This run uses the ASAP7 PDK with modified .lib files. The gates' delay, capacitance and power values were changed, so the results differ from those of the original ASAP7. The other PDK files (.lef, .gds, wire RC) are unchanged.

$ cat src/rtl/keypad_if.sv
// keypad_if: key-code handshake between a producer and the keypad emulator.
//   key_code  [3:0]  code of the key to press (0x0-0x9, 0xE, 0xF are valid)
//   key_valid        producer offers key_code
//   key_ready        emulator can accept; transfer when valid && ready
// Modports: master = producer side, slave = emulator side.
interface keypad_if;
    logic [3:0] key_code;
    logic       key_valid;
    logic       key_ready;

    modport master (output key_code, output key_valid, input key_ready);
    modport slave  (input key_code, input key_valid, output key_ready);
endinterface

$ cat src/rtl/keypad_emulator.sv
// keypad_emulator: stands in for a 4-row x 3-column telephone keypad.
// Queued key codes are "pressed" for HOLD_CYCLES, then released for
// GAP_CYCLES. While a key is pressed, the column output reflects the switch
// closure for whatever rows the scanner is driving.
//   clk           sole clock, rising edge
//   rst_n         synchronous active-low reset
//   key           keypad_if.slave handshake (key_code/key_valid/key_ready)
//   row   [3:0]   scanner row drive (normally one-hot)
//   column[2:0]   emulated column return, registered
//   busy          press/gap in progress or FIFO non-empty
//   pressed_code  code currently pressed (meaningful while pressing)
//   err           one-cycle pulse after an invalid code (0xA-0xD) transfer
module keypad_emulator #(
    parameter int unsigned HOLD_CYCLES = 200000000,
    parameter int unsigned GAP_CYCLES  = 200000000
) (
    input  logic       clk,
    input  logic       rst_n,
    keypad_if.slave    key,
    input  logic [3:0] row,
    output logic [2:0] column,
    output logic       busy,
    output logic [3:0] pressed_code,
    output logic       err
);
    typedef enum logic [1:0] {
        IDLE  = 2'd0,
        PRESS = 2'd1,
        GAP   = 2'd2
    } state_t;

    localparam logic [31:0] HOLD_LOAD = 32'(HOLD_CYCLES - 1);
    localparam logic [31:0] GAP_LOAD  = 32'(GAP_CYCLES - 1);

    // ------------------------------------------------------------------
    // Input FIFO, 4 x 4 bits
    // ------------------------------------------------------------------
    logic [3:0] fifo_mem [4];
    logic [1:0] wr_ptr_reg;
    logic [1:0] rd_ptr_reg;
    logic [2:0] count_reg;
    logic       code_ok;
    logic       xfer;
    logic       push;
    logic       pop;

    assign code_ok       = (key.key_code <= 4'h9) || (key.key_code >= 4'hE);
    // Ready is forced low while reset is asserted, not just after the flush.
    assign key.key_ready = rst_n && (count_reg != 3'd4);
    assign xfer          = key.key_valid && key.key_ready;
    // Invalid codes complete the handshake but are dropped here.
    assign push          = xfer && code_ok;

    always_ff @(posedge clk) begin
        if (push) begin
            fifo_mem[wr_ptr_reg] <= key.key_code;
        end
    end

    always_ff @(posedge clk) begin
        if (!rst_n) begin
            wr_ptr_reg <= 2'd0;
            rd_ptr_reg <= 2'd0;
            count_reg  <= 3'd0;
        end else begin
            if (push) begin
                wr_ptr_reg <= wr_ptr_reg + 2'd1;
            end
            if (pop) begin
                rd_ptr_reg <= rd_ptr_reg + 2'd1;
            end
            case ({push, pop})
                2'b10:   count_reg <= count_reg + 3'd1;
                2'b01:   count_reg <= count_reg - 3'd1;
                default: count_reg <= count_reg;
            endcase
        end
    end

    // ------------------------------------------------------------------
    // Press / gap sequencer
    // ------------------------------------------------------------------
    state_t      state_reg;
    state_t      state_next;
    logic [31:0] counter_reg;
    logic [31:0] counter_next;
    logic [3:0]  code_reg;
    logic [3:0]  code_next;

    always_ff @(posedge clk) begin
        if (!rst_n) begin
            state_reg   <= IDLE;
            counter_reg <= 32'd0;
            code_reg    <= 4'd0;
        end else begin
            state_reg   <= state_next;
            counter_reg <= counter_next;
            code_reg    <= code_next;
        end
    end

    always_comb begin
        state_next   = state_reg;
        counter_next = counter_reg;
        code_next    = code_reg;
        pop          = 1'b0;
        case (state_reg)
            IDLE: begin
                if (count_reg != 3'd0) begin
                    pop          = 1'b1;
                    code_next    = fifo_mem[rd_ptr_reg];
                    counter_next = HOLD_LOAD;
                    state_next   = PRESS;
                end
            end
            PRESS: begin
                if (counter_reg == 32'd0) begin
                    counter_next = GAP_LOAD;
                    state_next   = GAP;
                end else begin
                    counter_next = counter_reg - 32'd1;
                end
            end
            GAP: begin
                if (counter_reg == 32'd0) begin
                    state_next = IDLE;
                end else begin
                    counter_next = counter_reg - 32'd1;
                end
            end
            default: begin
                state_next = IDLE;
            end
        endcase
    end

    // ------------------------------------------------------------------
    // Switch matrix: row/column position of the pressed key
    // ------------------------------------------------------------------
    logic [3:0] key_row;
    logic [2:0] key_col;
    logic [2:0] column_next;
    logic [2:0] column_reg;
    logic       err_reg;

    always_comb begin
        key_row = 4'b0000;
        key_col = 3'b000;
        case (code_reg)
            4'h1: begin key_row = 4'b0010; key_col = 3'b001; end
            4'h2: begin key_row = 4'b0010; key_col = 3'b010; end
            4'h3: begin key_row = 4'b0010; key_col = 3'b100; end
            4'h4: begin key_row = 4'b0100; key_col = 3'b001; end
            4'h5: begin key_row = 4'b0100; key_col = 3'b010; end
            4'h6: begin key_row = 4'b0100; key_col = 3'b100; end
            4'h7: begin key_row = 4'b1000; key_col = 3'b001; end
            4'h8: begin key_row = 4'b1000; key_col = 3'b010; end
            4'h9: begin key_row = 4'b1000; key_col = 3'b100; end
            4'hE: begin key_row = 4'b0001; key_col = 3'b001; end
            4'h0: begin key_row = 4'b0001; key_col = 3'b010; end
            4'hF: begin key_row = 4'b0001; key_col = 3'b100; end
            default: begin key_row = 4'b0000; key_col = 3'b000; end
        endcase
    end

    // Any driven row containing the key's row closes the switch, so
    // multi-row drive behaves like a real matrix.
    always_comb begin
        column_next = 3'b000;
        if ((state_reg == PRESS) && ((row & key_row) != 4'b0000)) begin
            column_next = key_col;
        end
    end

    always_ff @(posedge clk) begin
        if (!rst_n) begin
            column_reg <= 3'b000;
            err_reg    <= 1'b0;
        end else begin
            column_reg <= column_next;
            err_reg    <= xfer && !code_ok;
        end
    end

    assign column       = column_reg;
    assign err          = err_reg;
    assign pressed_code = code_reg;
    assign busy         = (state_reg != IDLE) || (count_reg != 3'd0);
endmodule

$ cat src/flat_wrapper.sv
// flat-port wrapper written by rule: the top's interface ports become plain ports
module keypad_emulator_flat 
#(
    parameter int unsigned HOLD_CYCLES = 200000000,
    parameter int unsigned GAP_CYCLES  = 200000000
)
  (clk, rst_n, row, column, busy, pressed_code, err, key_key_code, key_key_valid, key_key_ready);
  keypad_if key_i ();
  input  logic clk;
  input  logic rst_n;
  input  logic [3:0] row;
  output logic [2:0] column;
  output logic busy;
  output logic [3:0] pressed_code;
  output logic err;
  input wire logic [$bits(key_i.key_code)-1:0] key_key_code;
  input wire logic [$bits(key_i.key_valid)-1:0] key_key_valid;
  output wire logic [$bits(key_i.key_ready)-1:0] key_key_ready;
  assign key_i.key_code = key_key_code;
  assign key_i.key_valid = key_key_valid;
  assign key_key_ready = key_i.key_ready;
  keypad_emulator #(.HOLD_CYCLES(HOLD_CYCLES), .GAP_CYCLES(GAP_CYCLES)) u_core (.clk(clk), .rst_n(rst_n), .key(key_i), .row(row), .column(column), .busy(busy), .pressed_code(pressed_code), .err(err));
endmodule
$ cat config.mk
export PLATFORM = asap7
export DESIGN_NAME = keypad_emulator_flat
export DESIGN_NICKNAME = d
export VERILOG_FILES = /design/src/rtl/keypad_if.sv /design/src/rtl/keypad_emulator.sv /design/src/flat_wrapper.sv
export SDC_FILE = /design/constraint.sdc
export NUM_CORES = 1
export LEC_CHECK = 0
export BUFFER_PORTS_ARGS = -buffer_cell BUFx2_ASAP7_75t_R
export CORE_ASPECT_RATIO = 1.5
export CORE_MARGIN = 1.5
export CORE_UTILIZATION = 45
export CORNER = WC
export DETAILED_ROUTE_END_ITERATION = 6
export PLACE_DENSITY = 0.62
export SLEW_MARGIN = 20
export SYNTH_ARGS = -nofsm -noshare
export SYNTH_HDL_FRONTEND = slang
export SYNTH_SLANG_ARGS = --single-unit
export WC_NLDM_LIB_FILES = /design/modified/asap7sc7p5t_AO_RVT_SS_nldm_211120.lib /design/modified/asap7sc7p5t_INVBUF_RVT_SS_nldm_220122.lib /design/modified/asap7sc7p5t_OA_RVT_SS_nldm_211120.lib /design/modified/asap7sc7p5t_SIMPLE_RVT_SS_nldm_211120.lib /design/modified/asap7sc7p5t_SEQ_RVT_SS_nldm_220123.lib
$ cat constraint.sdc
# times in ps, capacitances in fF
create_clock -name clk -period 910 [get_ports clk]
set_clock_uncertainty 5 [all_clocks]
set_input_delay 45.5 -clock clk [delete_from_list [all_inputs] [get_ports clk]]
set_output_delay 45.5 -clock clk [all_outputs]
set_load 10 [all_outputs]
$ cat asap7_excerpts/config.mk
# Excerpt of asap7/config.mk
# A value set with ?= is a default, which the design's own settings replace.
export DONT_USE_CELLS          = *x1p*_ASAP7* *xp*_ASAP7*
export DONT_USE_CELLS          += SDF* ICG*
export PLACE_DENSITY ?= 0.60
export MIN_ROUTING_LAYER       ?= M2
export MIN_CLK_ROUTING_LAYER   ?= M4
export MAX_ROUTING_LAYER       ?= M7
$ cat asap7_excerpts/tech.lef
# Excerpt of asap7/lef/asap7_tech_1x_201209.lef
LAYER M2
  TYPE ROUTING ;
  DIRECTION HORIZONTAL ;
  WIDTH 0.018 ;
  PITCH 0.045 0.036 ;
END M2
LAYER M3
  TYPE ROUTING ;
  DIRECTION VERTICAL ;
  PITCH 0.036 ;
  WIDTH 0.018 ;
END M3
LAYER M4
  TYPE ROUTING ;
  DIRECTION HORIZONTAL ;
  PITCH 0.048 ;
  WIDTH 0.024 ;
END M4
LAYER M5
  TYPE ROUTING ;
  DIRECTION VERTICAL ;
  PITCH 0.048 ;
  WIDTH 0.024 ;
END M5
LAYER M6
  TYPE ROUTING ;
  DIRECTION HORIZONTAL ;
  PITCH 0.064 ;
  WIDTH 0.032 ;
END M6
LAYER M7
  TYPE ROUTING ;
  DIRECTION VERTICAL ;
  PITCH 0.064 ;
  WIDTH 0.032 ;
  TYPE ROUTING ;
  DIRECTION VERTICAL ;
END M7
# Excerpt of asap7/lef/asap7sc7p5t_28_R_1x_220121a.lef
SITE asap7sc7p5t
  CLASS CORE ;
  SIZE 0.054 BY 0.270 ;
END asap7sc7p5t
$ cat asap7_excerpts/setRC.tcl
# Excerpt of asap7/setRC.tcl
# Resistance in kohm and capacitance in fF, per um of wire. Final timing uses extracted values instead.
set_layer_rc -layer M2 -resistance 4.62311E-02 -capacitance 1.84542E-01
set_layer_rc -layer M3 -resistance 3.63251E-02 -capacitance 1.53955E-01
set_layer_rc -layer M4 -resistance 2.03083E-02 -capacitance 1.89434E-01
set_layer_rc -layer M5 -resistance 1.93005E-02 -capacitance 1.71593E-01
set_layer_rc -layer M6 -resistance 1.18619E-02 -capacitance 1.76146E-01
set_layer_rc -layer M7 -resistance 1.25311E-02 -capacitance 1.47030E-01
set_wire_rc -signal -resistance 3.23151E-02 -capacitance 1.73323E-01
set_wire_rc -clock -resistance 5.13971E-02 -capacitance 1.44549E-01
$ cat asap7_excerpts/modified/cells.lib
/* modified .lib (not the original values) */
/* Excerpt of the modified library that the flow read. It holds, for a selection of cell families,
   the type with the most instances after synthesis of run 1. Some cells of the worst setup path
   after synthesis of run 1 are included. Delay tables are given for some arcs of that path, cut to
   the rows and columns near its slews and loads. Where several tables fit an arc's edges, the
   slowest sets its delay; tables that set no delay on this path are left out. The other tables are
   samples, cut to their first index points. All files have the units and conditions of the first.
   Other cells, attributes and tables are omitted. */
/* /design/modified/asap7sc7p5t_AO_RVT_SS_nldm_211120.lib (modified) */
library (asap7sc7p5t_AO_RVT_SS_nldm_211120) {
  delay_model : table_lookup;
  capacitive_load_unit (1,ff);
  leakage_power_unit : "1pW";
  time_unit : "1ps";
  voltage_unit : "1V";
  nom_voltage : 0.63;
  lu_table_template (delay_template_7x7_x1) {
    variable_1 : input_net_transition;
    variable_2 : total_output_net_capacitance;
  }
  cell (AO211x2_ASAP7_75t_R) {
    area : 0.23328;
    pin (Y) {
      direction : output;
      function : "(A1 * A2) + (B) + (C)";
      max_capacitance : 92.16;
      timing () {
        related_pin : "A1";
        timing_sense : positive_unate;
        timing_type : combinational;
        cell_fall (delay_template_7x7_x1) {
          index_1 ("20, 40, 80");
          index_2 ("1.44, 2.88");
          values ( \
            "61.5094, 69.732", \
            "66.9864, 75.3273", \
            "74.6775, 83.2521" \
          );
        }
      }
    }
    pin (A1) {
      direction : input;
      capacitance : 1.02069;
    }
    pin (A2) {
      direction : input;
      capacitance : 0.960713;
    }
    pin (B) {
      direction : input;
      capacitance : 0.929282;
    }
    pin (C) {
      direction : input;
      capacitance : 0.977352;
    }
  }
  cell (AO21x1_ASAP7_75t_R) {
    area : 0.08748;
    leakage_power () {
      value : 1595.57;
    }
    pin (Y) {
      direction : output;
      function : "(A1 * A2) + (B)";
      max_capacitance : 46.08;
    }
    pin (A1) {
      direction : input;
      capacitance : 0.622552;
    }
    pin (A2) {
      direction : input;
      capacitance : 0.639185;
    }
    pin (B) {
      direction : input;
      capacitance : 0.640261;
    }
  }
}
/* /design/modified/asap7sc7p5t_INVBUF_RVT_SS_nldm_220122.lib (modified) */
library (asap7sc7p5t_INVBUF_RVT_SS_nldm_211120) {
  lu_table_template (delay_template_7x7_x1) {
    variable_1 : input_net_transition;
    variable_2 : total_output_net_capacitance;
  }
  cell (BUFx2_ASAP7_75t_R) {
    area : 0.0729;
    leakage_power () {
      value : 1263.55;
    }
    pin (Y) {
      direction : output;
      function : "A";
      max_capacitance : 92.16;
    }
    pin (A) {
      direction : input;
      capacitance : 0.440655;
    }
  }
  cell (BUFx4f_ASAP7_75t_R) {
    area : 0.11664;
    pin (Y) {
      direction : output;
      function : "A";
      max_capacitance : 184.32;
      timing () {
        related_pin : "A";
        timing_sense : positive_unate;
        timing_type : combinational;
        cell_fall (delay_template_7x7_x1) {
          index_1 ("10, 20, 40");
          index_2 ("2.88, 5.76");
          values ( \
            "50.0927, 58.2937", \
            "56.6307, 64.8193", \
            "69.1173, 77.3912" \
          );
        }
      }
    }
    pin (A) {
      direction : input;
      capacitance : 0.825292;
    }
  }
  cell (INVx1_ASAP7_75t_R) {
    area : 0.04374;
    leakage_power () {
      value : 502.082;
    }
    pin (Y) {
      direction : output;
      function : "!A";
      max_capacitance : 46.08;
      timing () {
        related_pin : "A";
        timing_sense : negative_unate;
        timing_type : combinational;
        cell_rise (delay_template_7x7_x1) {
          index_1 ("5, 10");
          index_2 ("0.72, 1.44");
          values ( \
            "11.7245, 17.2555", \
            "13.8125, 19.3816" \
          );
        }
      }
    }
    pin (A) {
      direction : input;
      capacitance : 0.567191;
    }
  }
}
/* /design/modified/asap7sc7p5t_OA_RVT_SS_nldm_211120.lib (modified) */
library (asap7sc7p5t_OA_RVT_SS_nldm_211120) {
  lu_table_template (delay_template_7x7_x1) {
    variable_1 : input_net_transition;
    variable_2 : total_output_net_capacitance;
  }
  power_lut_template (power_template_7x7_x1) {
    variable_1 : input_transition_time;
    variable_2 : total_output_net_capacitance;
  }
  cell (OA211x2_ASAP7_75t_R) {
    area : 0.11664;
    pin (Y) {
      direction : output;
      function : "(A1 * B * C) + (A2 * B * C)";
      max_capacitance : 92.16;
      timing () {
        related_pin : "B";
        timing_sense : positive_unate;
        timing_type : combinational;
        when : "(A1 * A2 * C)";
        cell_fall (delay_template_7x7_x1) {
          index_1 ("40, 80");
          index_2 ("1.44, 2.88");
          values ( \
            "114.981, 126.05", \
            "142.039, 152.815" \
          );
        }
      }
    }
    pin (A1) {
      direction : input;
      capacitance : 0.461568;
    }
    pin (A2) {
      direction : input;
      capacitance : 0.491031;
    }
    pin (B) {
      direction : input;
      capacitance : 0.372241;
    }
    pin (C) {
      direction : input;
      capacitance : 0.382659;
    }
  }
  cell (OA21x2_ASAP7_75t_R) {
    area : 0.10206;
    leakage_power () {
      value : 1771.93;
    }
    pin (Y) {
      direction : output;
      function : "(A1 * B) + (A2 * B)";
      max_capacitance : 92.16;
      internal_power () {
        related_pin : "B";
        when : "(!A1 * A2)";
        rise_power (power_template_7x7_x1) {
          index_1 ("5, 10, 20");
          index_2 ("1.44, 2.88");
          values ( \
            "0.122512, 0.127894", \
            "0.120798, 0.12599", \
            "0.117903, 0.122605" \
          );
        }
      }
    }
    pin (A1) {
      direction : input;
      capacitance : 0.523265;
    }
    pin (A2) {
      direction : input;
      capacitance : 0.553782;
    }
    pin (B) {
      direction : input;
      capacitance : 0.54224;
    }
  }
}
/* /design/modified/asap7sc7p5t_SIMPLE_RVT_SS_nldm_211120.lib (modified) */
library (asap7sc7p5t_SIMPLE_RVT_SS_nldm_211120) {
  lu_table_template (delay_template_7x7_x1) {
    variable_1 : input_net_transition;
    variable_2 : total_output_net_capacitance;
  }
  power_lut_template (power_template_7x7_x1) {
    variable_1 : input_transition_time;
    variable_2 : total_output_net_capacitance;
  }
  cell (AND3x1_ASAP7_75t_R) {
    area : 0.08748;
    leakage_power () {
      value : 1145.93;
    }
    pin (Y) {
      direction : output;
      function : "(A * B * C)";
      max_capacitance : 46.08;
    }
    pin (A) {
      direction : input;
      capacitance : 0.488315;
    }
    pin (B) {
      direction : input;
      capacitance : 0.454908;
    }
    pin (C) {
      direction : input;
      capacitance : 0.454205;
    }
  }
  cell (AND4x2_ASAP7_75t_R) {
    area : 0.11664;
    pin (Y) {
      direction : output;
      function : "(A * B * C * D)";
      max_capacitance : 92.16;
      timing () {
        related_pin : "D";
        timing_sense : positive_unate;
        timing_type : combinational;
        cell_fall (delay_template_7x7_x1) {
          index_1 ("10, 20, 40, 80");
          index_2 ("2.88, 5.76");
          values ( \
            "44.2523, 54.571", \
            "48.8514, 59.1785", \
            "58.4661, 68.7424", \
            "73.8426, 84.3793" \
          );
        }
      }
    }
    pin (A) {
      direction : input;
      capacitance : 0.491207;
    }
    pin (B) {
      direction : input;
      capacitance : 0.454029;
    }
    pin (C) {
      direction : input;
      capacitance : 0.450799;
    }
    pin (D) {
      direction : input;
      capacitance : 0.466528;
    }
  }
  cell (NAND2x1_ASAP7_75t_R) {
    area : 0.08748;
    leakage_power () {
      value : 938.308;
    }
    pin (Y) {
      direction : output;
      function : "(!A) + (!B)";
      max_capacitance : 46.08;
      timing () {
        related_pin : "A";
        timing_sense : negative_unate;
        timing_type : combinational;
        cell_rise (delay_template_7x7_x1) {
          index_1 ("5, 10");
          index_2 ("0.72, 1.44");
          values ( \
            "22.7953, 30.0233", \
            "25.2991, 32.5893" \
          );
        }
      }
      internal_power () {
        related_pin : "B";
        rise_power (power_template_7x7_x1) {
          index_1 ("5, 10");
          index_2 ("0.72, 1.44");
          values ( \
            "0.148641, 0.15329", \
            "0.142536, 0.148357" \
          );
        }
      }
    }
    pin (A) {
      direction : input;
      capacitance : 0.971144;
    }
    pin (B) {
      direction : input;
      capacitance : 0.970666;
    }
  }
  cell (NOR2x1_ASAP7_75t_R) {
    area : 0.08748;
    leakage_power () {
      value : 784.467;
    }
    pin (Y) {
      direction : output;
      function : "(!A * !B)";
      max_capacitance : 46.08;
    }
    pin (A) {
      direction : input;
      capacitance : 1.10004;
    }
    pin (B) {
      direction : input;
      capacitance : 1.11812;
    }
  }
  cell (NOR2x2_ASAP7_75t_R) {
    area : 0.1458;
    pin (Y) {
      direction : output;
      function : "(!A * !B)";
      max_capacitance : 92.16;
      timing () {
        related_pin : "B";
        timing_sense : negative_unate;
        timing_type : combinational;
        cell_rise (delay_template_7x7_x1) {
          index_1 ("40, 80, 160");
          index_2 ("1.44, 2.88");
          values ( \
            "31.9438, 41.6983", \
            "39.5186, 52.6417", \
            "47.8386, 65.6993" \
          );
        }
      }
    }
    pin (A) {
      direction : input;
      capacitance : 2.11785;
    }
    pin (B) {
      direction : input;
      capacitance : 2.25485;
    }
  }
  cell (OR2x2_ASAP7_75t_R) {
    area : 0.08748;
    pin (Y) {
      direction : output;
      function : "(A) + (B)";
      max_capacitance : 92.16;
      timing () {
        related_pin : "B";
        timing_sense : positive_unate;
        timing_type : combinational;
        cell_fall (delay_template_7x7_x1) {
          index_1 ("10, 20, 40");
          index_2 ("1.44, 2.88");
          values ( \
            "57.195, 65.498", \
            "61.6839, 70.0064", \
            "71.6076, 79.8643" \
          );
        }
      }
    }
    pin (A) {
      direction : input;
      capacitance : 0.439922;
    }
    pin (B) {
      direction : input;
      capacitance : 0.452744;
    }
  }
  cell (OR3x1_ASAP7_75t_R) {
    area : 0.08748;
    leakage_power () {
      value : 1117.62;
    }
    pin (Y) {
      direction : output;
      function : "(A) + (B) + (C)";
      max_capacitance : 46.08;
    }
    pin (A) {
      direction : input;
      capacitance : 0.510736;
    }
    pin (B) {
      direction : input;
      capacitance : 0.47514;
    }
    pin (C) {
      direction : input;
      capacitance : 0.475624;
    }
  }
  cell (XNOR2x2_ASAP7_75t_R) {
    area : 0.16038;
    leakage_power () {
      value : 2984.76;
    }
    pin (Y) {
      direction : output;
      function : "(A * B) + (!A * !B)";
      max_capacitance : 92.16;
      timing () {
        related_pin : "A";
        timing_sense : positive_unate;
        timing_type : combinational;
        when : "B";
        cell_rise (delay_template_7x7_x1) {
          index_1 ("5, 10");
          index_2 ("1.44, 2.88, 5.76");
          values ( \
            "60.2624, 71.3839, 90.5998", \
            "62.7634, 73.8887, 93.1066" \
          );
        }
      }
    }
    pin (A) {
      direction : input;
      capacitance : 0.965344;
    }
    pin (B) {
      direction : input;
      capacitance : 0.918906;
    }
  }
}
/* /design/modified/asap7sc7p5t_SEQ_RVT_SS_nldm_220123.lib (modified) */
library (asap7sc7p5t_SEQ_RVT_SS_nldm_220123) {
  lu_table_template (delay_template_7x7) {
    variable_1 : input_net_transition;
    variable_2 : total_output_net_capacitance;
  }
  power_lut_template (passive_power_template_7x1) {
    variable_1 : input_transition_time;
  }
  cell (DFFHQNx1_ASAP7_75t_R) {
    area : 0.2916;
    leakage_power () {
      value : 1794.5;
    }
    pin (QN) {
      direction : output;
      function : "IQN";
      max_capacitance : 46.08;
      timing () {
        related_pin : "CLK";
        timing_sense : non_unate;
        timing_type : rising_edge;
        cell_fall (delay_template_7x7) {
          index_1 ("5, 10, 20");
          index_2 ("0.72, 1.44");
          values ( \
            "81.3531, 91.1568", \
            "83.4923, 93.2909", \
            "87.7625, 97.5611" \
          );
        }
      }
    }
    pin (CLK) {
      direction : input;
      capacitance : 0.500235;
      internal_power () {
        when : "(!D * !QN)";
        fall_power (passive_power_template_7x1) {
          index_1 ("5, 10");
          values ( \
            "0.731109, 0.727702" \
          );
        }
      }
    }
    pin (D) {
      direction : input;
      capacitance : 0.587693;
    }
    ff (IQN,IQNN) {
      clocked_on : "CLK";
      next_state : "!D";
    }
  }
}
# results with the modified .lib
* After elaboration in Yosys (flattened, before gate mapping)
Memory sizes are Yosys's and may differ from the RTL's. A register that Yosys moved wholly into a read port is not among the register bits.
Cells that the tools add are included.
** Word-level totals
- Register bits :: 45
- Latch bits :: 0
- Bits in writable memories :: 16
- ROM bits :: 112
- Input bits :: 11
- Output and inout port bits :: 10
- Logic and storage cells :: 59
- Memories kept :: 2
** Memories
- (name not given) :: words 16, width 7, read ports 1, clocked after memory_dff 0, wr ports 0, line keypad_emulator.sv:149 : case (code_reg)
- u_core.fifo_mem :: words 4, width 4, read ports 1, clocked after memory_dff 1, wr ports 1, line keypad_emulator.sv:38 : logic [3:0] fifo_mem [4];
** Operators by class
- Add/sub/neg operators :: 5
- $mul :: 0
- Div/mod/pow operators :: 0
- Magnitude comparators :: 2
- Equal/unequal tests :: 9
- Shift operators :: 0
- Muxes and demuxes :: 13
- Bitwise logic cells :: 1
- Reduce and logical (&&, ||, !) cells :: 20
** Operators by type and width (count)
- $mux W32 :: 3
- $pmux W32 S3 :: 1
- $logic_not A32 Y1 :: 1
- $sub A32 B1 Y32 const B :: 1
- $mux W2 :: 3
- $ne A2 B1 Y1 const B :: 3
- $pmux W2 S3 :: 1
- $pmux W3 S2 :: 1
- $reduce_and A3 Y1 :: 2
- $reduce_bool A3 Y1 :: 2
- $logic_and A1 B1 Y1 :: 5
- $add A2 B1 Y2 const B :: 2
- $and A4 B4 Y4 :: 1
- $eq A2 B1 Y1 const B :: 2
- $eq A2 B2 Y1 const B :: 2
- $ge A4 B4 Y1 const B :: 1
- $le A4 B4 Y1 const B :: 1
- $mux W1 :: 4
- $reduce_and A2 Y1 :: 2
- $reduce_bool A2 Y1 :: 2
- $reduce_bool A4 Y1 :: 1
- $add A3 B1 Y3 const B :: 1
- $ne A3 B3 Y1 const B :: 1
- $sub A3 B1 Y3 const B :: 1
- 4 further kinds :: 6

* Depth between registers and ports, before layout
Gate-level depths: netlist of run 1.
- Depth in word-level cells :: 6
- Depth in mapped cells :: 9
- Mapped depth without buffers :: 6

* Worst setup path after synthesis of run 1
Ideal clock, no wire load.
- Path type :: reg2reg
- Start point :: register u_core.count_reg[2]
- End point :: register u_core.counter_reg[25]
- Library setup time :: 36.6 ps
- Data arrival time :: 734.1 ps
- Data required time :: 868.4 ps
- Setup slack :: 134.3 ps
- Cell stages (with the launch flop) :: 10
- Buffers on the path :: 3
- Period minus slack after synthesis :: 775.7 ps
- Path through :: DFFHQNx1 > BUFx4f > AND4x2 > OR2x2 > BUFx6f > AO211x2 > BUFx6f > OR4x1 > OA211x2 > NOR2x2
** Between the ends
- Word-level cells in the longest chain between the ends :: 3
** Ends and longest elaborated chain
- start: declaration :: line keypad_emulator.sv:41 : logic [2:0] count_reg;
- start signal: assignment :: line keypad_emulator.sv:73 : 2'b10: count_reg <= count_reg + 3'd1;
- start signal: assignment :: line keypad_emulator.sv:74 : 2'b01: count_reg <= count_reg - 3'd1;
- start signal: assignment :: line keypad_emulator.sv:75 : default: count_reg <= count_reg;
- $reduce_bool A3 Y1 :: line keypad_emulator.sv:109 : if (count_reg != 3'd0) begin
- $ne A2 B1 Y1 (no source line)
- $reduce_and A3 Y1 (no source line)
- end signal: assignment :: line keypad_emulator.sv:97 : counter_reg <= counter_next;
- end: declaration :: line keypad_emulator.sv:85 : logic [31:0] counter_reg;
Every way passes these cells.
A chain may end at the register's enable or synchronous reset.

* Worst setup path in the final report of run 1
- Start point :: register u_core.count_reg[1]
- End point :: register u_core.counter_reg[21]
The elaborated chain is that of the path after synthesis.

* Cells and area after synthesis of run 1, for the excerpt's cell types
** Cells by type
- DFFHQNx1 :: count 65, area 18.954 µm²
- OA21x2 :: count 52, area 5.307 µm²
- INVx1 :: count 47, area 2.056 µm²
- NAND2x1 :: count 43, area 3.762 µm²
- AND3x1 :: count 27, area 2.362 µm²
- OR3x1 :: count 19, area 1.662 µm²
- XNOR2x2 :: count 17, area 2.726 µm²
- NOR2x1 :: count 16, area 1.400 µm²
- BUFx2 :: count 16, area 1.166 µm²
- AO21x1 :: count 14, area 1.225 µm²
- OA211x2 :: count 8, area 0.933 µm²
- OR2x2 :: count 4, area 0.350 µm²
- AND4x2 :: count 2, area 0.233 µm²
- AO211x2 :: count 1, area 0.233 µm²
- NOR2x2 :: count 1, area 0.146 µm²
- BUFx4f :: count 1, area 0.117 µm²
- types not in the excerpt (22) :: count 102, area 11.956 µm²
- all cells :: count 435, area 54.588 µm²

* Cell delays on the worst setup path before layout of run 1
Ideal clock, no wire load.
** Start of the path
- Path type :: reg2reg
- Launch clock arrival :: 0.0 ps
** Arc by arc
- DFFHQNx1 :: timing arc CLK->QN, edge in and out rise->fall, input transition 0.0 ps, load 0.82 fF, cell delay 80.6 ps, output arrival 80.6 ps
- BUFx4f :: timing arc A->Y, edge in and out fall->fall, input transition 37.7 ps, load 4.27 fF, cell delay 71.7 ps, output arrival 152.3 ps
- AND4x2 :: timing arc D->Y, edge in and out fall->fall, input transition 33.3 ps, load 4.12 fF, cell delay 59.7 ps, output arrival 212.0 ps
- OR2x2 :: timing arc B->Y, edge in and out fall->fall, input transition 37.1 ps, load 0.97 fF, cell delay 67.5 ps, output arrival 279.5 ps
- BUFx6f :: timing arc A->Y, edge in and out fall->fall, input transition 24.8 ps, load 4.09 fF, cell delay 57.4 ps, output arrival 336.9 ps
- AO211x2 :: timing arc A1->Y, edge in and out fall->fall, input transition 26.0 ps, load 1.46 fF, cell delay 63.3 ps, output arrival 400.2 ps
- BUFx6f :: timing arc A->Y, edge in and out fall->fall, input transition 29.2 ps, load 6.26 fF, cell delay 64.6 ps, output arrival 464.7 ps
- OR4x1 :: timing arc C->Y, edge in and out fall->fall, input transition 32.6 ps, load 1.75 fF, cell delay 110.3 ps, output arrival 575.0 ps
- OA211x2 :: timing arc B->Y, edge in and out fall->fall, input transition 54.3 ps, load 2.25 fF, cell delay 130.8 ps, output arrival 705.8 ps
- NOR2x2 :: timing arc B->Y, edge in and out fall->rise, input transition 55.1 ps, load 0.59 fF, cell delay 28.3 ps, output arrival 734.1 ps
** End of the path
- Data arrival time :: 734.1 ps
- Data required time :: 868.4 ps
- Setup slack :: 134.3 ps

# results with the modified .lib
==> reports/results.tsv, run 1 <==
stage	metric	value	unit
clock_tree	cts_setup_buffers	0	
timing	finalHoldViolCount	0	
synth	synthFlopType	DFFHQNx1	
min_path	min_path_type	input pin to flip-flop	
placed_design	hpwl	757	µm
worst_setup_path	critPathMostFrequentCell	AND4x2	
timing	period_share	89.1	%
placed_design	port_buffers	20	
worst_setup_path	reg2reg_to	u_core.counter_reg[21]	
finish	area_growth	11.3	%
route	viasPerCell	6.59	
floorplan	start_util	46.0	%
synth	netlist_area	54.6	µm²
finish	antenna-diode-count	0	
route	ant_nets	0	
route	routed_wl	999	µm
global_routing	overflow	0	
placed_design	place_congestion	0.556	
worst_setup_path	criticalPathCategory	flip-flop to flip-flop	
worst_setup_path	crit_end	u_core.counter_reg[21]	
synth	synth_top_area_share	34.7	%
synth	syn-num-nets	446	
route	vias	3690	
worst_setup_path	start_kind	flip-flop	
clock_tree	cts_tree	built	
outcome	status	completed	
global_routing	grt_start_max_net_pins	30	
timing	grt_setup_unrepaired	no	
route	post_drt_wl_per_cell	1.78	µm
floorplan	dieArea	198	µm²
timing	finalMaxSlewViolations	0	
worst_setup_path	cp_slowest_cell	DFFHQNx1	
synth	ys_seq_area_share	34.7	%
synth	synth.most_common_cell	DFFHQNx1	
floorplan	core	119	µm²
synth	yosysTopAreaCell	DFFHQNx1	
synth	synthCells	435	
timing	setup_viol	0	
route	first_pass_iters	3	
timing	max_freq	1230	MHz
flow_run	maxCapViolations	0	
timing	fin_crit	811	ps
clock_tree	clk_latency	178	ps
timing	fin_ws	99.2	ps
worst_setup_path	crit_path_max_incr_delay	142	ps
synth	ys_async_sr_fraction	0	%
worst_setup_path	worstSetupStartpoint	u_core.count_reg[1]	
clock_tree	path_clk_slew	64	ps
worst_setup_path	arrival	948	ps
global_routing	first_global_vias	3540	
clock_tree	cts.repair.resized	0	
timing	slew_headroom	36.7	%
worst_setup_path	reg2reg_slack	99	ps
power	leakagePower	539	nW
global_routing	grt_first_pass_wirelength	1620	µm
synth	synth_cell_types	38	
finish	largest_register_ffs	32	
floorplan	die_x	12.0	µm
worst_setup_path	crit_path_end_kind	flip-flop	
synth	synthTopCellsByCount	65 x DFFHQNx1, 52 x OA21x2, 47 x INVx1	
worst_setup_path	crit_fanout	15	
clock_tree	clk_path_buf_depth	2	
power	ir_drop	1.85	mV
clock_tree	clock-root-buffer	BUFx4	
worst_setup_path	r2r_cells	6	
power	p_per_area	7800	nW/µm²
synth	yosys_warnings	1	
finish	finalNetCount	468	
timing	timing.hold.ws	14.8	ps
clock_tree	postCtsHoldBufs	6	
global_routing	grt.total_usage	6.28	%
route	drt-initial-drc-count	63	
worst_setup_path	path_cells	AND4x2, OA211x2, AND4x2, NOR3x1, AO22x1, AOI21x1	
clock_tree	cts_max_level	3	
min_path	whs_path_depth	3	
synth	syn_avg_cell_area	0.125	µm²
synth	synth_seq_cells	65	
floorplan	num_rows	49	
power	p_total	474	µW
worst_setup_path	crit_required	1047	ps
timing	fin_tns_setup	0	ps
clock_tree	numCtsBuffers	9	
finish	drive_gt1_share	38.3	%
finish	final_util	51.2	%
placed_design	place_ws	121	ps
synth	synth_area_leaders	DFFHQNx1 35%, OA21x2 9.7%, NAND2x1 6.9%, XNOR2x2 5.0%, AND3x1 4.3%	
floorplan	fp.dieH	16.5	µm
timing	max_slew.worst_pin.slew	202	ps
route	drc	0	
worst_setup_path	r2r-start	u_core.count_reg[1]	
clock_tree	cts_sinks	65	
floorplan	io_pins	21	
## placed cells by master, fill, tap and decap left out, drive strengths merged, types with 14 or more instances in the layout
cell,instances
AND2,24
AND3,27
AND4,18
AO21,14
BUF,52
DFFHQN,65
INV,50
NAND2,43
NOR2,17
OA21,52
OR3,19
XNOR2,19
## kinds of logic after synthesis
group,Yosys count,synth area share [%]
AO/OA/AOI/OAI,103,21.6
flip-flops,65,34.7
XOR/XNOR,24,7.10
buffers and inverters,75,8.25
AND/OR/NAND/NOR,168,28.3
## metrics by stage
stage	cell area, µm²	std cells
5_1_grt	60.8	560
6_report	60.8	560
3_5_place_dp	57.5	536
3_3_place_gp	57.4	536
4_1_cts	60.6	558
2_1_floorplan	54.6	435
## where the power goes
group | switching [mW] | internal, mW | leakage (nW)
Sequential | 0.0243 | 0.166 | 106
Combinational | 0.0957 | 0.115 | 396
Clock | 0.0267 | 0.0461 | 36.1
## routing by layer
layer	track usage [%]	vias up	routed length, µm
M1	-	1525	-
M2	10.8	2039	343
M3	15.8	99	593
M4	1.61	27	38
M5	1.74	0	24
M6	0	0	0
M7	0	-	0
## worst max-delay path: cells and delay by family, from the launching register on
family	cells	cell delay (ps)
flops	1	142
simple gates	3	364
compound gates	3	262
## worst min path at each step
stage	from	endpoint
floorplan	key_key_code[3]	u_core.err
global placement	key_key_code[3]	u_core.err
detailed placement	key_key_code[3]	u_core.err
CTS	key_key_code[0]	u_core.fifo_mem[3][0]
global route	key_key_code[1]	u_core.fifo_mem[3][1]
finish	key_key_code[1]	u_core.fifo_mem[2][1]
## final cells by class
cell class / count / area, µm²
clock buffer: 14 / 2.55
clock inverter: 2 / 0.175
fill: 625 / 57.8
inverter: 48 / 2.11
multi-input combinational: 295 / 31.1
sequential: 65 / 19.0
tap: 98 / 2.86
timing repair buffer: 38 / 2.97
Power figures use the tool's default switching activity.
==> run 2: changes to the inputs <==
Settings changed: CORE_MARGIN 1.5 to unset.
# results with the modified .lib
==> reports/results.tsv, run 2 (synthesis gave the netlist of run 1 again) <==
stage	metric	value	unit	change
worst_setup_path	cp_slowest_cell	DFFHQNx1		unchanged
finish	antenna-diode-count	0		unchanged
route	vias	3624		was 3690
worst_setup_path	arrival	951	ps	was 948 ps
clock_tree	clk_latency	178	ps	about the same
global_routing	m3_usage	17.3	%	was 15.8%
global_routing	grt_first_pass_wirelength	1600	µm	was 1620 µm
route	drt-initial-drc-count	70		was 63
worst_setup_path	crit_path_max_incr_delay	145	ps	was 142 ps
worst_setup_path	crit_required	1048	ps	was 1047 ps
floorplan	dieArea	170	µm²	was 198 µm²
flow_run	maxCapViolations	0		unchanged
route	post_drt_wl_per_cell	1.73	µm	was 1.78 µm
timing	slew_headroom	29.9	%	was 36.7%
global_routing	grt.m2_usage	12.8	%	was 10.8%
timing	period_share	89.3	%	was 89.1%
worst_setup_path	critPathMostFrequentCell	AND4x2		unchanged
clock_tree	clock-root-buffer	BUFx4		unchanged
finish	area_growth	9.64	%	was 11.3%
clock_tree	cts_tree	built		unchanged
floorplan	core	119	µm²	unchanged
placed_design	hpwl	736	µm	was 757 µm
power	ir_drop	1.79	mV	was 1.85 mV
worst_setup_path	crit_fanout	15		unchanged
timing	fin_crit	813	ps	was 811 ps
timing	timing.hold.ws	13.2	ps	was 14.8 ps
floorplan	start_util	46.0	%	unchanged
min_path	hold_start	key_key_code[1]		unchanged
worst_setup_path	worstSetupStartpoint	u_core.count_reg[1]		unchanged
power	leakagePower	525	nW	was 539 nW
global_routing	grt_start_max_net_pins	30		unchanged
clock_tree	clk_path_buf_depth	2		unchanged
finish	finalNetCount	467		was 468
placed_design	port_buffers	20		unchanged
clock_tree	cts_sinks	65		unchanged
finish	drive_gt1_share	38.2	%	was 38.3%
global_routing	top_usage_layer	M3		unchanged
timing	grt_setup_unrepaired	no		unchanged
worst_setup_path	r2r-start	u_core.count_reg[1]		unchanged
worst_setup_path	crit_path_end_kind	flip-flop		unchanged
route	first_pass_iters	4		was 3
worst_setup_path	reg2reg_slack	97	ps	was 99 ps
clock_tree	cts_max_level	3		unchanged
worst_setup_path	start_kind	flip-flop		unchanged
power	p_per_area	7580	nW/µm²	was 7800 nW/µm²
floorplan	num_rows	49		unchanged
floorplan	die_x	11.0	µm	was 12.0 µm
route	viasPerCell	6.48		was 6.59
timing	finalMaxSlewViolations	0		unchanged
route	routed_wl	969	µm	was 999 µm
placed_design	place_congestion	0.570		was 0.556
global_routing	grt_use_m4	1.71	%	was 1.61%
timing	max_slew.worst_pin.slew	224	ps	was 202 ps
timing	max_freq	1230	MHz	about the same
clock_tree	path_clk_slew	68	ps	was 64 ps
worst_setup_path	criticalPathCategory	flip-flop to flip-flop		unchanged
global_routing	overflow	0		unchanged
clock_tree	numCtsBuffers	9		unchanged
min_path	min_path_type	input pin to flip-flop		unchanged
global_routing	first_global_vias	3533		was 3540
outcome	status	completed		unchanged
route	drc	0		unchanged
clock_tree	cts_setup_buffers	0		unchanged
timing	finalHoldViolCount	0		unchanged
timing	fin_tns_setup	0	ps	unchanged
global_routing	grt.total_usage	7.17	%	was 6.28%
worst_setup_path	path_cells	AND4x2, OA211x2, AND4x2, NOR3x1, AO22x1, AOI21x1		unchanged
finish	layout_commonest_cell	DFFHQNx1		unchanged
finish	most-common-layout-cells	64 x DFFHQNx1, 52 x OA21x2, 47 x INVx1		unchanged
timing	setup_viol	0		unchanged
floorplan	fp.dieH	15.5	µm	was 16.5 µm
floorplan	io_pins	21		unchanged
route	ant_nets	0		unchanged
finish	largest_register_ffs	32		unchanged
## run 2: cell count changes in the layout (fill, tap and decap cells not counted), sizes merged
cell	delta
INV	+2
BUF	-3
## run 2: worst max-delay path, delay by kind of cell (launching register included)
kind            cells  cell delay, ps
simple gates        3             364
compound gates      3             261
flops               1             145
## run 2: worst paths after layout
path | endpoint | cells past startpoint
setup / recovery | u_core.counter_reg[21] | 6
hold / removal | u_core.fifo_mem[3][1] | 3
setup reg to reg | u_core.counter_reg[21] | 6
hold reg to reg | u_core.fifo_mem[3][2] | 2
## run 2: area by class of cell
class | instances | area, µm²
Sequential cell | 65 | 19.0
Clock buffer | 12 | 1.44
Clock inverter | 4 | 0.379
Timing Repair Buffer | 37 | 2.96
Inverter | 48 | 2.11
Multi-Input combinational cell | 295 | 31.1
Fill cell | 651 | 58.7
Tap cell | 98 | 2.86
## run 2: metrics by stage
step / std cells / total power, mW / setup WS, ps / area (µm²) / utilization (%)
final: 559 / 0.454 / 97.2 / 59.9 / 50.5
after global routing: 559 / 0.468 / 69.6 / 59.9 / 50.5
after CTS: 558 / 0.455 / 98.2 / 59.8 / 50.4
after detailed placement: 536 / 0.406 / 123 / 57.5 / 48.5
after global placement: 536 / 0.405 / 131 / 57.5 / 48.5
after floorplan: 435 / 0.387 / 134 / 54.6 / -
## run 2: what timing repair did
| item | in CTS | in global routing |
|---|---|---|
| hold buffers | 6 | 1 |
| endpoints found under the hold margin | 18 | 4 |
| gates resized for setup | 0 | 0 |
## run 2: per-layer routing
layer	up-vias	share of wire, %	wire (µm)
M7	-	0	0
M6	0	0	0
M5	0	2.9	28
M4	28	4.4	43
M3	117	58	561
M2	1957	35	335
M1	1522	-	-
## run 2: where the power goes
part	switching [mW]	internal [mW]
logic	0.0960	0.116
registers	0.0237	0.166
clock network	0.0267	0.0255
total	0.146	0.307
